$ cat config.mk
export PLATFORM = asap7
export DESIGN_NAME = prefix_adder_pipe
export DESIGN_NICKNAME = d
export VERILOG_FILES = /design/src/rtl/prefix_adder_pipe.sv
export SDC_FILE = /design/constraint.sdc
export NUM_CORES = 1
export LEC_CHECK = 0
export ABC_AREA = 1
export ABC_CLOCK_PERIOD_IN_PS = 390
export BUFFER_PORTS_ARGS = -buffer_cell BUFx2_ASAP7_75t_R
export CORE_UTILIZATION = 65
export CORNER = TC
export DETAILED_ROUTE_END_ITERATION = 10
export PLACE_DENSITY_LB_ADDON = 0.25
export SKIP_CTS_REPAIR_TIMING = 1
export SLEW_MARGIN = 10
export SYNTH_ARGS = -nofsm -noshare
export SYNTH_HDL_FRONTEND = slang
export SYNTH_SLANG_ARGS = --single-unit
$ cat constraint.sdc
# times in ps, capacitances in fF
create_clock -name clk -period 390 [get_ports clk]
set_input_delay 78 -clock clk [delete_from_list [all_inputs] [get_ports clk]]
set_output_delay 78 -clock clk [all_outputs]
set_load 5 [all_outputs]
$ cat src/rtl/prefix_adder_pipe.sv
`timescale 1ns/1ps
// Pipelined Kogge-Stone adder/subtractor with valid/ready on both sides and a tag sideband.
// Stage 0 holds bit-level generate/propagate; each later stage adds LVL_PER_STG prefix levels.
module prefix_adder_pipe #(
    parameter int WIDTH       = 64,
    parameter int LVL_PER_STG = 2,
    parameter int TAG_W       = 4
) (
    input  logic             clk,
    input  logic             rst_n,
    input  logic             in_valid,
    output logic             in_ready,
    input  logic [WIDTH-1:0] in_a,
    input  logic [WIDTH-1:0] in_b,
    input  logic             in_cin,
    input  logic             in_sub,
    input  logic [TAG_W-1:0] in_tag,
    output logic             out_valid,
    input  logic             out_ready,
    output logic [WIDTH-1:0] out_sum,
    output logic             out_cout,
    output logic             out_ovf,
    output logic [TAG_W-1:0] out_tag
);
    localparam int LOG2 = $clog2(WIDTH);
    localparam int LAT  = (LOG2 + LVL_PER_STG - 1) / LVL_PER_STG;
    localparam int NSTG = LAT + 1;
    localparam int LAST = NSTG - 1;

    // Index j of g/p is bit j-1; index 0 is the carry-in posing as bit -1.
    // After the last prefix level, g[j] is the carry into bit j.
    logic             v_q   [NSTG];
    logic [WIDTH-1:0] g_q   [NSTG];
    logic [WIDTH-1:0] p_q   [NSTG];
    logic [WIDTH-1:0] hp_q  [NSTG];
    logic             gm_q  [NSTG];
    logic [TAG_W-1:0] tag_q [NSTG];

    logic             v_d   [NSTG];
    logic [WIDTH-1:0] g_d   [NSTG];
    logic [WIDTH-1:0] p_d   [NSTG];
    logic [WIDTH-1:0] hp_d  [NSTG];
    logic             gm_d  [NSTG];
    logic [TAG_W-1:0] tag_d [NSTG];

    logic             rdy   [NSTG];
    logic             rdy_acc;
    logic [WIDTH-1:0] b_eff;
    logic             c_eff;
    logic [WIDTH-1:0] gt;
    logic [WIDTH-1:0] pt;
    logic             c_msb;

    // Handshake: a stage loads when it is empty or its content moves on this cycle;
    // the last stage moves on out_ready. Data transfers when valid & ready in the same cycle.
    always_comb begin : ready_chain
        rdy_acc = out_ready;
        for (int s = LAST; s >= 0; s--) begin
            rdy_acc = rdy_acc | ~v_q[s];
            rdy[s]  = rdy_acc;
        end
    end

    assign in_ready = rdy[0];

    always_comb begin : stage_logic
        b_eff    = in_sub ? ~in_b : in_b;
        c_eff    = in_sub | in_cin;
        v_d[0]   = in_valid;
        g_d[0]   = {in_a[WIDTH-2:0] & b_eff[WIDTH-2:0], c_eff};
        p_d[0]   = {in_a[WIDTH-2:0] ^ b_eff[WIDTH-2:0], 1'b0};
        hp_d[0]  = in_a ^ b_eff;
        gm_d[0]  = in_a[WIDTH-1] & b_eff[WIDTH-1];
        tag_d[0] = in_tag;
        gt       = '0;
        pt       = '0;
        for (int s = 1; s < NSTG; s++) begin
            gt = g_q[s-1];
            pt = p_q[s-1];
            for (int l = 0; l < LOG2; l++) begin
                if (l / LVL_PER_STG == s - 1) begin
                    // Descending j so g/p[j - 2^l] is still the previous level's value.
                    for (int j = WIDTH - 1; j >= (1 << l); j--) begin
                        gt[j] = gt[j] | (pt[j] & gt[j - (1 << l)]);
                        pt[j] = pt[j] & pt[j - (1 << l)];
                    end
                end
            end
            v_d[s]   = v_q[s-1];
            g_d[s]   = gt;
            p_d[s]   = pt;
            hp_d[s]  = hp_q[s-1];
            gm_d[s]  = gm_q[s-1];
            tag_d[s] = tag_q[s-1];
        end
    end

    always_ff @(posedge clk or negedge rst_n) begin
        if (!rst_n) begin
            for (int s = 0; s < NSTG; s++) begin
                v_q[s]   <= 1'b0;
                g_q[s]   <= '0;
                p_q[s]   <= '0;
                hp_q[s]  <= '0;
                gm_q[s]  <= 1'b0;
                tag_q[s] <= '0;
            end
        end else begin
            for (int s = 0; s < NSTG; s++) begin
                if (rdy[s]) begin
                    v_q[s] <= v_d[s];
                    if (v_d[s]) begin
                        g_q[s]   <= g_d[s];
                        p_q[s]   <= p_d[s];
                        hp_q[s]  <= hp_d[s];
                        gm_q[s]  <= gm_d[s];
                        tag_q[s] <= tag_d[s];
                    end
                end
            end
        end
    end

    assign c_msb     = g_q[LAST][WIDTH-1];
    assign out_valid = v_q[LAST];
    assign out_sum   = hp_q[LAST] ^ g_q[LAST];
    assign out_cout  = gm_q[LAST] | (hp_q[LAST][WIDTH-1] & c_msb);
    assign out_ovf   = c_msb ^ out_cout;
    assign out_tag   = tag_q[LAST];

endmodule

### Word-level counts from Yosys, hierarchy flattened

Cells that the tools add are included.

* bits in latches: 0
* memories: 0
* memory bits (writable): 0
* bits in read-only memories: 0
* output and inout bits: 72
* register bits: 707
* input bits: 138

* divide/modulo/power cells: 0
* shift operators: 0
* $add $sub $neg: 0
* bitwise operators: 918
* muxes and demuxes: 1
* eq/ne operators: 0
* reduce and logical (&&, ||, !) cells: 4
* order comparisons: 0
* multiply operators: 0

Operators by type and width (count)
* $and A1 B1 Y1: 581
* $or A1 B1 Y1: 327
* $xor A64 B64 Y64: 2
* $mux W64: 1
* $not A64 Y64: 1
* $and A63 B63 Y63: 1
* $xor A63 B63 Y63: 1
* $reduce_and A2 Y1: 4
* $not A1 Y1: 4
* $xor A1 B1 Y1: 1

### Longest topological paths before layout

Gate-level depths: netlist of the first run.

* depth in word-level cells: 6
* depth in mapped cells: 9

### Worst setup path after synthesis of the first run

No wires, ideal clock.

* path type: reg-to-reg
* from: register v_q, in the netlist out_valid
* to: register g_q, in the netlist g_d[11]
* arrival: 246.1 ps
* cell stages (with the launch flop): 7
* setup slack: 117.2 ps
* path buffers: 3
* required time: 363.3 ps
* cell sequence: DFFASRHQNx1 NOR2x2 AO21x1 BUFx2 BUFx2 BUFx3 OAI21x1

* longest elaborated chain between the ends: 4

Ends and longest elaborated chain
* start: declaration: line 32 `logic v_q [NSTG];`
* start signal: indexed assignment: line 111 `v_q[s] <= v_d[s];`
* $not A1 Y1: line 59 `rdy_acc = rdy_acc | ~v_q[s];`
* $or A1 B1 Y1 (2 in series): line 59
* $reduce_and A2 Y1 (no line)
* end signal: indexed assignment: line 113 `g_q[s] <= g_d[s];`
* end: declaration: line 33 `logic [WIDTH-1:0] g_q [NSTG];`

Every way passes these cells.
A chain may end at the register's enable or synchronous reset.

### Final worst setup path of the first run

* from: register v_q, in the netlist v_d[0]
* to: output port in_ready

* longest elaborated chain between the ends: 4

Ends and longest elaborated chain
* $not A1 Y1: line 59
* $or A1 B1 Y1 (3 in series): line 59
* end: declaration: line 12 `output logic in_ready,`

Every way passes these cells.

==> results.rst, run 1 <==
.. list-table::
   :header-rows: 1

   * - Metric
     - Value
   * - Cell taking the most area after synthesis
     - DFFASRHQNx1
   * - Post-synthesis sequential element count
     - 644
   * - Kind of start point of the critical path
     - register
   * - Worst hold path startpoint
     - in_tag[0]
   * - Slew Limit Headroom
     - -0.0731
   * - Period utilisation layout
     - 0.961
   * - I/O Pins
     - between 200 and 250
   * - Clock skew
     - around 10 ps
   * - Clock Sink Count
     - roughly 640
   * - Clock root cell
     - BUFx8
   * - Largest cells by area after synthesis
     - DFFASRHQNx1 (49%), NOR2x1 (8.5%), OAI21x1 (7.1%)
   * - Post-detailed-placement half-perimeter wirelength
     - ~7.6 mm
   * - XOR/XNOR share of the synthesized area
     - 0.0616
   * - DIE AREA
     - between 800 and 900 um2
   * - Fraction of post-synthesis cell area in the top cell type by area
     - 0.486
   * - Run status
     - finished, violations left
   * - Tightest Pin Transition
     - between 300 and 400 ps
   * - Min-Delay Path Class
     - input port to register
   * - FFs w/ async S/R, synth
     - 1.00
   * - Library cells used by synthesis
     - 22
   * - Number of DRC markers after the initial detailed-route iteration
     - approximately 1100
   * - Fin nets
     - around 4300
   * - Number of max-capacitance violations reported
     - 0
   * - End point of the most critical hold path
     - tag_d[8]$_DFFE_PN0P_
   * - Endpoint kind of the worst setup timing path
     - output port
   * - Static Leak
     - 343 nW
   * - Portion of the post-synthesis area used by sequential elements
     - 0.486
   * - Floorplan die width
     - about 30 um
   * - Post-synth design cell area
     - approximately 500 um2
   * - Setup total negative slack
     - 0 ps
   * - Pin count of the biggest net entering global routing
     - ~150
   * - Share of post-route cells with drive strength above 1
     - 0.203
   * - Vias in the first global route
     - between 20000 and 30000
   * - Post-place instance area
     - approximately 550 um2
   * - Adder-cell share of the synthesized area
     - 0
   * - Per-cell via count in the routed design
     - 7.20
   * - Total number of vias
     - 32000
   * - Number of iterations in the first detailed-routing pass
     - 4
   * - Area growth from synthesis to layout
     - 11.7%
   * - Final routed wirelength across all metal layers
     - approximately 10 mm
   * - Yosys warning count
     - 1
   * - Average size of a mapped cell
     - between 0.1 and 0.15 um2
   * - Pwr/cell area
     - roughly 14000 nW/um2
   * - Complex-gate fraction of the synthesized area
     - 0.199
   * - Number of I/O port buffers
     - 209
   * - Ordered cell list for the critical path
     - NOR3x1, NAND3x2, BUFx2
   * - Most used flip-flop cell after synthesis
     - DFFASRHQNx1
   * - Number of diodes added for antenna fixing
     - 0
   * - Count leader, synth
     - DFFASRHQNx1
   * - Clock latency at the later pin of the worst-skew pair
     - between 90 and 100 ps
   * - RSZ-0062 raised after global routing
     - false
   * - GR Util All Layers
     - 0.135
   * - Placed cell count
     - 4380
   * - Top post-synthesis cells by count
     - DFFASRHQNx1 (644), NOR2x1 (488), INVx1 (362)
   * - Violated checks
     - max-slew violations
   * - Final standard cell count with taps included and fillers excluded
     - 4450
   * - Finish-stage setup viols
     - 0
   * - CTS tree
     - done
   * - Placeable core region
     - roughly 760 um2
   * - FF-to-FF End
     - hp_d[139]$_DFFE_PN0P_
   * - Launching instance or port of the critical path
     - v_d[0]$_DFFE_PN0P_
   * - Worst setup slack for register-to-register paths
     - roughly 40 ps
   * - Number of failing hold endpoints at the final stage
     - 0
   * - Max FO, Critical Path
     - 6
   * - CTS H-tree lvls
     - 2
   * - Routed wire length per instance
     - about 2.2 um
   * - Finished Cell Area
     - approximately 560 um2
   * - Clock period minus worst slack
     - about 370 ps
   * - Cell with the biggest individual delay on the critical path
     - DFFASRHQNx1
   * - Hold Crit Depth
     - 3
   * - Post-detailed-route DRC marker count
     - 0
   * - Main combinational cell family by area after synthesis
     - compound AO/OA/AOI/OAI gates
   * - CP arrival
     - 297 ps
   * - Worst reg-to-reg path cell count
     - 7
   * - Gp weighted congestion
     - roughly 0.59
   * - Height of the die
     - roughly 30 um
   * - Number of rows in the core area
     - 102
   * - Worst IR drop on VDD
     - approximately 7500 uV
   * - Number of cells produced by synthesis
     - about 3400
   * - Area share of and/or/nand/nor cells after synthesis
     - 0.193
   * - Cts bufs inserted
     - 35
   * - Initial Util
     - 0.657
   * - Largest buffer count on any clock path
     - 3
   * - Crit-path max cell delay
     - 78 ps
   * - First-pass GRT wire length
     - 15.6 mm
   * - Max frequency
     - 2.67 GHz
   * - FF-to-FF Start
     - out_valid$_DFFE_PN0P_
   * - Number of slew-limit violations in the final report
     - 33
   * - Clock transition time at the flip-flop clock pins of the worst setup and hold paths
     - between 15 and 20 ps
   * - Overflow left after global routing
     - 0
   * - Post-route ant nets
     - 0
   * - Crit path required time
     - just over 300 ps
   * - Type of the worst setup path
     - register to output port
placed cells by master (no fill, tap or decap), drive strengths merged, types with 2 or more instances in the layout:
cell / count
AND2: 168
AO21: 204
AOI21: 249
AOI22: 9
BUF: 314
DFFASRHQN: 644
INV: 374
NAND2: 293
NAND3: 2
NOR2: 490
OA21: 155
OAI21: 306
OR3: 147
TIEHI: 644
XOR2: 193
registers in the layout, indices dropped and copies added, names as in the netlist, 3 cells and up:
name	count
out_tag	4
g_q	234
hp_q	64
tag_d	12
v_d	3
p_q	108
hp_d	192
g_d	21
gm_d	3
worst max path at each step:
| stage | endpoint | slack, ps |
|---|---|---|
| floorplan | g_d[11]$_DFFE_PN0P_ | 117 |
| global placement | hp_q[7]$_DFFE_PN0P_ | 62 |
| detailed placement | g_q[62]$_DFFE_PN0P_ | 58 |
| CTS | in_ready | 7 |
| global route | in_ready | 3 |
| finish | in_ready | 15 |
worst max-delay path, delay by kind of cell (launching register included):
family | cells | cell delay (ps)
buffers and inverters | 1 | 40
and+or+nand+nor | 2 | 80
DFF | 1 | 78
where the power goes:
group          internal [mW]  switching [mW]
clock                  0.699           0.674
combinational           1.40            2.05
sequential              2.71           0.529
final cells by class:
class	instances	area, um2
multi-input combinational	2218	228
inverter	362	15.8
tap	256	7.46
timing repair buffer	265	23.5
clock inverter	12	1.04
fill	3869	204
clock buffer	49	12.8
sequential	644	244
tie	644	28.2
per-layer routing:
metal  part of all wire  vias up  wire length (um)  GRT usage
M1                    -    11700                 -          -
M2                 0.38    17600              3760      0.392
M3                 0.43     2652              4330      0.230
M4                 0.17      157              1740     0.0411
M5                0.017        2               171     0.0173
M6              0.00010        0                 1          0
M7                    0        -                 0          0
metrics by stage:
| stage | power (mW) | setup slack [ps] | utilization | hold WS [ps] |
|---|---|---|---|---|
| 2_1_floorplan | 6.03 | 117 | - | 54.8 |
| 6_report | 8.06 | 15.2 | 0.733 | 4.53 |
| 4_1_cts | 8.05 | 7.47 | 0.732 | -19.7 |
| 3_5_place_dp | 6.70 | 57.5 | 0.714 | 59.0 |
| 3_3_place_gp | 6.65 | 62.5 | 0.714 | 58.4 |
| 5_1_grt | 8.31 | 3.34 | 0.733 | 0.752 |
kinds of logic after synthesis:
group	after synthesis
other cells	1
xor+xnor	193
compound gates	923
flops	644
buf+inv	534
simple gates	1102
Note: power is estimated with default switching activity, not from simulation.
==> run 2, diff against run 1 <==
--- a/config.mk
+++ b/config.mk
@@ -11,6 +11,7 @@
 export CORE_UTILIZATION = 65
 export CORNER = TC
 export DETAILED_ROUTE_END_ITERATION = 10
+export GPL_TIMING_DRIVEN = 0
 export PLACE_DENSITY_LB_ADDON = 0.25
 export SKIP_CTS_REPAIR_TIMING = 1
 export SLEW_MARGIN = 10
==> run 2 against run 1 <==
Against the previous run: the flow now finishes without violations; clock skew grew 1.6 ps; via count is 3.3% higher; flip-flop and latch count stayed put; clock power increased by 5%; power increased by 2.3%; cell count rose by 3.2%; register-to-register slack better by 4 ps; critical path type unchanged; critical endpoint unchanged; largest cell class unchanged.
==> results.rst, run 2 (synthesis results as in run 1) <==
.. list-table::
   :header-rows: 1

   * - Metric
     - Value
   * - Overflow left after global routing
     - 0
   * - Pin count of the biggest net entering global routing
     - 95
   * - Static Leak
     - around 360 nW
   * - Area growth from synthesis to layout
     - 14.1%
   * - Max frequency
     - about 2.6 GHz
   * - GR Util All Layers
     - 0.148
   * - Top library cells by usage in the layout, fill and taps aside
     - DFFASRHQNx1 (644), TIEHIx1 (644), NOR2x1 (488)
   * - Height of the die
     - 29.8 um
   * - Number of fill cells in the layout
     - 3913
   * - Number of slew-limit violations in the final report
     - 0
   * - Endpoint kind of the worst setup timing path
     - output port
   * - Period utilisation layout
     - 0.970
   * - Type of the worst setup path
     - register to output port
   * - Run status
     - finished clean
   * - Final routed wirelength across all metal layers
     - about 11 mm
   * - Finished Cell Area
     - about 570 um2
   * - Clock Sink Count
     - 644
   * - Fin nets
     - between 4000 and 5000
   * - Finish-stage setup viols
     - 0
   * - Clock skew
     - 11.6 ps
   * - Number of iterations in the first detailed-routing pass
     - 4
   * - FF-to-FF Start
     - out_valid$_DFFE_PN0P_
   * - Total M4 wirelength after detailed routing
     - around 1.9 mm
   * - Per-cell via count in the routed design
     - around 7.2
   * - Number of max-capacitance violations reported
     - 0
   * - Cts bufs inserted
     - 35
   * - Clock root cell
     - BUFx8
   * - Number of rows in the core area
     - roughly 100
   * - Number of diodes added for antenna fixing
     - 0
   * - Total M3 wirelength after detailed routing
     - 5.17 mm
   * - First-pass GRT wire length
     - between 15 and 20 mm
   * - Register name with the most flops
     - g_q
   * - Worst setup slack for register-to-register paths
     - between 40 and 50 ps
   * - Post-place instance area
     - approximately 560 um2
   * - Clock transition time at the flip-flop clock pins of the worst setup and hold paths
     - roughly 19 ps
   * - I/O Pins
     - 210
   * - Pwr/cell area
     - 14400 nW/um2
   * - Kind of start point of the critical path
     - register
   * - CTS H-tree lvls
     - 2
   * - Worst hold path startpoint
     - out_ready
   * - Post-detailed-placement half-perimeter wirelength
     - about 9.0 mm
   * - CTS tree
     - done
   * - Largest buffer count on any clock path
     - 3
   * - DRT M2 WL
     - around 3.7 mm
   * - Min-Delay Path Class
     - input port to register
   * - Vias in the first global route
     - a little under 30000
   * - Flip-flop count of the largest register after layout
     - 234
   * - Max FO, Critical Path
     - 7
   * - Number of failing hold endpoints at the final stage
     - 0
   * - Post-route ant nets
     - 0
   * - Launching instance or port of the critical path
     - out_valid$_DFFE_PN0P_
   * - Floorplan die width
     - slightly below 30 um
   * - Clock period minus worst slack
     - ~380 ps
   * - Worst IR drop on VDD
     - 7090 uV
   * - RSZ-0062 raised after global routing
     - false
   * - Routed wire length per instance
     - ~2.4 um
   * - Share of post-route cells with drive strength above 1
     - 0.228
   * - DIE AREA
     - a little under 900 um2
   * - Number of I/O port buffers
     - between 200 and 250
   * - Initial Util
     - 0.657
   * - Total number of vias
     - about 33000
   * - CP arrival
     - 300 ps
   * - Number of DRC markers after the initial detailed-route iteration
     - ~810
   * - Post-detailed-route DRC marker count
     - 0
   * - Gp weighted congestion
     - 0.602
   * - Overall Power
     - between 8 and 9 mW
   * - Slew Limit Headroom
     - 0.376
   * - Tightest Pin Transition
     - around 200 ps
   * - Crit path required time
     - 312 ps
   * - Clock latency at the later pin of the worst-skew pair
     - 96 ps
   * - Placeable core region
     - between 700 and 800 um2
run 2: cell types whose count changed in the layout (fill, tap and decap cells not counted), sizes merged:
cell  previous run  this run
BUF            314       464
INV            374       366
run 2: final timing paths:
check                                             end  depth (start not counted)
worst max-delay path                         in_ready                          3
worst min-delay path            out_valid$_DFFE_PN0P_                          3
worst max register to register   g_q[254]$_DFFE_PN0P_                          7
worst min register to register   tag_d[7]$_DFFE_PN0P_                          1
max in group asynchronous          g_q[7]$_DFFE_PN0P_                          5
min in group asynchronous        g_q[243]$_DFFE_PN0P_                          3
run 2: layout make-up:
type                    instances  area (um2)  share of cell area
flip-flops and latches        644         244               0.426
multi-input cells            2218         228               0.398
tie cells                     644        28.2              0.0492
repair buffers                234        20.2              0.0353
inverters                     362        15.8              0.0276
clock buffers                  59        14.6              0.0255
plain buffers                 171        14.3              0.0249
well taps                     256        7.46              0.0130
clock inverters                 4       0.321            0.000560
run 2: routing by layer:
layer	GRT usage	vias up
M1	-	11900
M2	0.383	18100
M3	0.285	2875
M4	0.0480	198
M5	0.0199	8
M6	0	4
M7	0	-
run 2: power breakdown:
part           internal (mW)  switching, mW  leakage, nW
Clock                  0.779          0.665         22.7
Sequential              2.71          0.546          111
Combinational           1.44           2.10          224
run 2: stage by stage:
step | instances | setup TNS, ps | utilization | hold WS [ps] | setup WS (ps)
finish | 4592 | 0 | 0.749 | 14.7 | 11.8
global route | 4592 | 0 | 0.749 | 11.4 | 3.57
CTS | 4574 | -51.0 | 0.747 | -20.5 | -51.0
detailed placement | 4511 | 0 | 0.728 | 56.2 | 38.5
global placement | 4503 | -534620 | 0.723 | 55.8 | -893
floorplan | 4040 | 0 | - | 54.8 | 117
run 2: critical path: stages, from the launching register on:
cell and delay [ps]:
DFFASRHQNx1 80, NOR3x1 37, NAND3x2 42, BUFx2 39
==> run 3, diff against run 2 <==
==> constraint.sdc (replaced) <==
# times in ps, capacitances in fF
create_clock -name clk -period 390 [get_ports clk]
set_input_delay 39 -clock clk [delete_from_list [all_inputs] [get_ports clk]]
set_output_delay 39 -clock clk [all_outputs]
set_load 5 [all_outputs]
==> run 3 against run 2 <==
Against the previous run: worst setup slack improved by 27 ps; critical path depth rose by 4; power rose by 0.26%; global-route usage stayed put; sequential power is essentially flat; die area is the same; cell count rose by 2.7%; clock power barely moved; clock skew down 0.28 ps; register-to-register slack got worse by 7 ps; first-iteration DRC count rose by 6.9%; critical path type is now register to register; largest cell class unchanged.
==> results.rst, run 3 (synthesis results as in run 1) <==
.. list-table::
   :header-rows: 1

   * - Metric
     - Value
   * - Number of max-capacitance violations reported
     - 0
   * - Cell with the biggest individual delay on the critical path
     - DFFASRHQNx1
   * - Cell depth of the worst setup path
     - 7
   * - Pre-CTS setup slack
     - between 50 and 60 ps
   * - Number of iterations in the first detailed-routing pass
     - 4
   * - Number of slew-limit violations in the final report
     - 0
   * - Min-Delay Path Class
     - input port to register
   * - Flip-flop count of the largest register after layout
     - roughly 230
   * - Cell type with the highest occurrence count on the critical path
     - BUFx3
   * - Clock latency at the later pin of the worst-skew pair
     - between 90 and 100 ps
   * - Hold Crit Depth
     - 5
   * - Fin nets
     - roughly 4600
   * - Clock skew
     - roughly 11 ps
   * - First-pass GRT wire length
     - around 17 mm
   * - Overflow left after global routing
     - 0
   * - Clock root cell
     - BUFx8
   * - Number of I/O port buffers
     - 207
   * - Post-route ant nets
     - 0
   * - Final standard cell count with taps included and fillers excluded
     - 4716
   * - Finish-stage setup viols
     - 0
   * - Most used routing layer in global routing
     - M2
   * - Clock Sink Count
     - about 640
   * - Per-cell via count in the routed design
     - around 7.1
   * - CP top delay family
     - buffers and inverters
   * - Register name with the most flops
     - g_q
   * - Height of the die
     - a little under 30 um
   * - Gp weighted congestion
     - 0.602
   * - Largest buffer count on any clock path
     - 3
   * - Slew Limit Headroom
     - 0.322
   * - Kind of start point of the critical path
     - register
   * - Pwr/cell area
     - roughly 14000 nW/um2
   * - Share of post-route cells with drive strength above 1
     - 0.250
   * - Seq pwr share
     - 0.394
   * - Worst IR drop on VDD
     - 7100 uV
   * - Number of DRC markers after the initial detailed-route iteration
     - 867
   * - Crit-path max cell delay
     - ~84 ps
   * - Total number of vias
     - between 30000 and 40000
   * - Placeable core region
     - ~760 um2
   * - Final routed wirelength across all metal layers
     - roughly 11 mm
   * - Clock transition time at the flip-flop clock pins of the worst setup and hold paths
     - 18 ps
   * - Post-detailed-placement half-perimeter wirelength
     - roughly 9 mm
   * - Run status
     - finished clean
   * - DIE AREA
     - slightly below 900 um2
   * - Post-detailed-route DRC marker count
     - 0
   * - Tightest Pin Transition
     - between 200 and 250 ps
   * - Fraction of power spent switching nets
     - 0.401
   * - M4 Track Usage GR
     - 0.0480
   * - Type of the worst setup path
     - register to register
   * - Max FO, Critical Path
     - 10
   * - Crit path required time
     - between 400 and 500 ps
   * - Initial Util
     - 0.657
   * - I/O Pins
     - 210
   * - Number of diodes added for antenna fixing
     - 0
   * - Vias in the first global route
     - 29100
   * - Floorplan die width
     - 29.8 um
   * - Period utilisation layout
     - 0.901
   * - Minimum hold slack
     - approximately 3.9 ps
   * - Routed wire length per instance
     - 2.37 um
   * - Endpoint kind of the worst setup timing path
     - register
   * - Number of rows in the core area
     - about 100
   * - CTS tree
     - done
   * - Worst reg-to-reg path cell count
     - 7
   * - Clock network fraction of total power
     - 0.175
   * - Comb power frac
     - 0.431
   * - Ordered cell list for the critical path
     - NOR3x1, NAND3x2, BUFx3, BUFx3, BUFx2, AOI21x1, NOR2x1
   * - CTS H-tree lvls
     - 2
   * - Clock period minus worst slack
     - 351 ps
   * - M2 Track Usage GR
     - 0.383
   * - Overall Power
     - approximately 8.3 mW
   * - GR Util All Layers
     - 0.148
   * - End-of-flow core utilization
     - 0.761
   * - Static Leak
     - roughly 370 nW
   * - M3 global-route usage
     - 0.285
   * - Max frequency
     - 2.85 GHz
   * - RSZ-0062 raised after global routing
     - false
   * - Final Worst Setup Slack
     - between 30 and 40 ps
   * - CP Buf/Inv Count
     - 3
   * - Number of failing hold endpoints at the final stage
     - 0
   * - P_sw
     - ~3.3 mW
   * - Area growth from synthesis to layout
     - 15.9%
   * - CP arrival
     - about 420 ps
   * - Top library cells by usage in the layout, fill and taps aside
     - DFFASRHQNx1 (644), TIEHIx1 (644), NOR2x1 (488)
   * - Cts bufs inserted
     - 35
   * - Pin count of the biggest net entering global routing
     - 95
   * - Placed cell count
     - 4511
   * - P_int
     - a little under 5 mW
[run 3: changes by cell type in the layout (fill, tap and decap cells not counted), sizes merged]
| cell | previous run | this run |
|---|---|---|
| BUF | 464 | 588 |
[run 3: final cells by class]
class / count / area (um2)
tie: 644 / 28.2
fill: 3817 / 183
timing repair buffer: 358 / 29.2
tap: 256 / 7.46
clock buffer: 59 / 14.6
buffer: 171 / 14.3
inverter: 362 / 15.8
sequential: 644 / 244
multi-input combinational: 2218 / 228
clock inverter: 4 / 0.321
[run 3: path summary, 6_finish.rpt]
check | startpoint | slack [ps] | to
hold / removal | in_a[38] | 4 | g_q[231]$_DFFE_PN0P_
min in group asynchronous | rst_n | 15 | g_q[241]$_DFFE_PN0P_
setup reg to reg | out_valid$_DFFE_PN0P_ | 39 | g_q[253]$_DFFE_PN0P_
hold reg to reg | tag_d[11]$_DFFE_PN0P_ | 47 | tag_d[7]$_DFFE_PN0P_
max in group asynchronous | rst_n | 112 | g_q[137]$_DFFE_PN0P_
setup / recovery | out_valid$_DFFE_PN0P_ | 39 | g_q[253]$_DFFE_PN0P_
[run 3: metrics by stage]
| step | area [um2] | setup TNS, ps |
|---|---|---|
| after global placement | 553 | -509504 |
| final | 582 | 0 |
| after CTS | 571 | -12.0 |
| after detailed placement | 556 | 0 |
| after global routing | 582 | 0 |
| after floorplan | 530 | 0 |
[run 3: worst reg2reg max path: cells and delay by family (launching register included)]
kind                   cells  stage delay [ps]
AO/OA/AOI/OAI              1               25
AND/OR/NAND/NOR            3               99
flip-flops                 1               84
buffers and inverters      3              119
[run 3: power groups by stage]
| stage | combinational, mW | sequential (mW) | clock (mW) |
|---|---|---|---|
| after floorplan | 2.86 | 3.17 | 0 |
| after global placement | 3.46 | 3.31 | 0 |
| after detailed placement | 3.51 | 3.29 | 0 |
| after CTS | 3.53 | 3.25 | 1.44 |
| after global routing | 3.71 | 3.29 | 1.49 |
| final | 3.56 | 3.26 | 1.44 |
[run 3: metal layers]
layer | vias up | share of wire | routed length [um]
M7 | - | 0 | 0
M6 | 0 | 0.00081 | 9
M5 | 8 | 0.019 | 212
M4 | 187 | 0.17 | 1920
M3 | 2896 | 0.48 | 5300
M2 | 18400 | 0.33 | 3710
M1 | 12200 | - | -
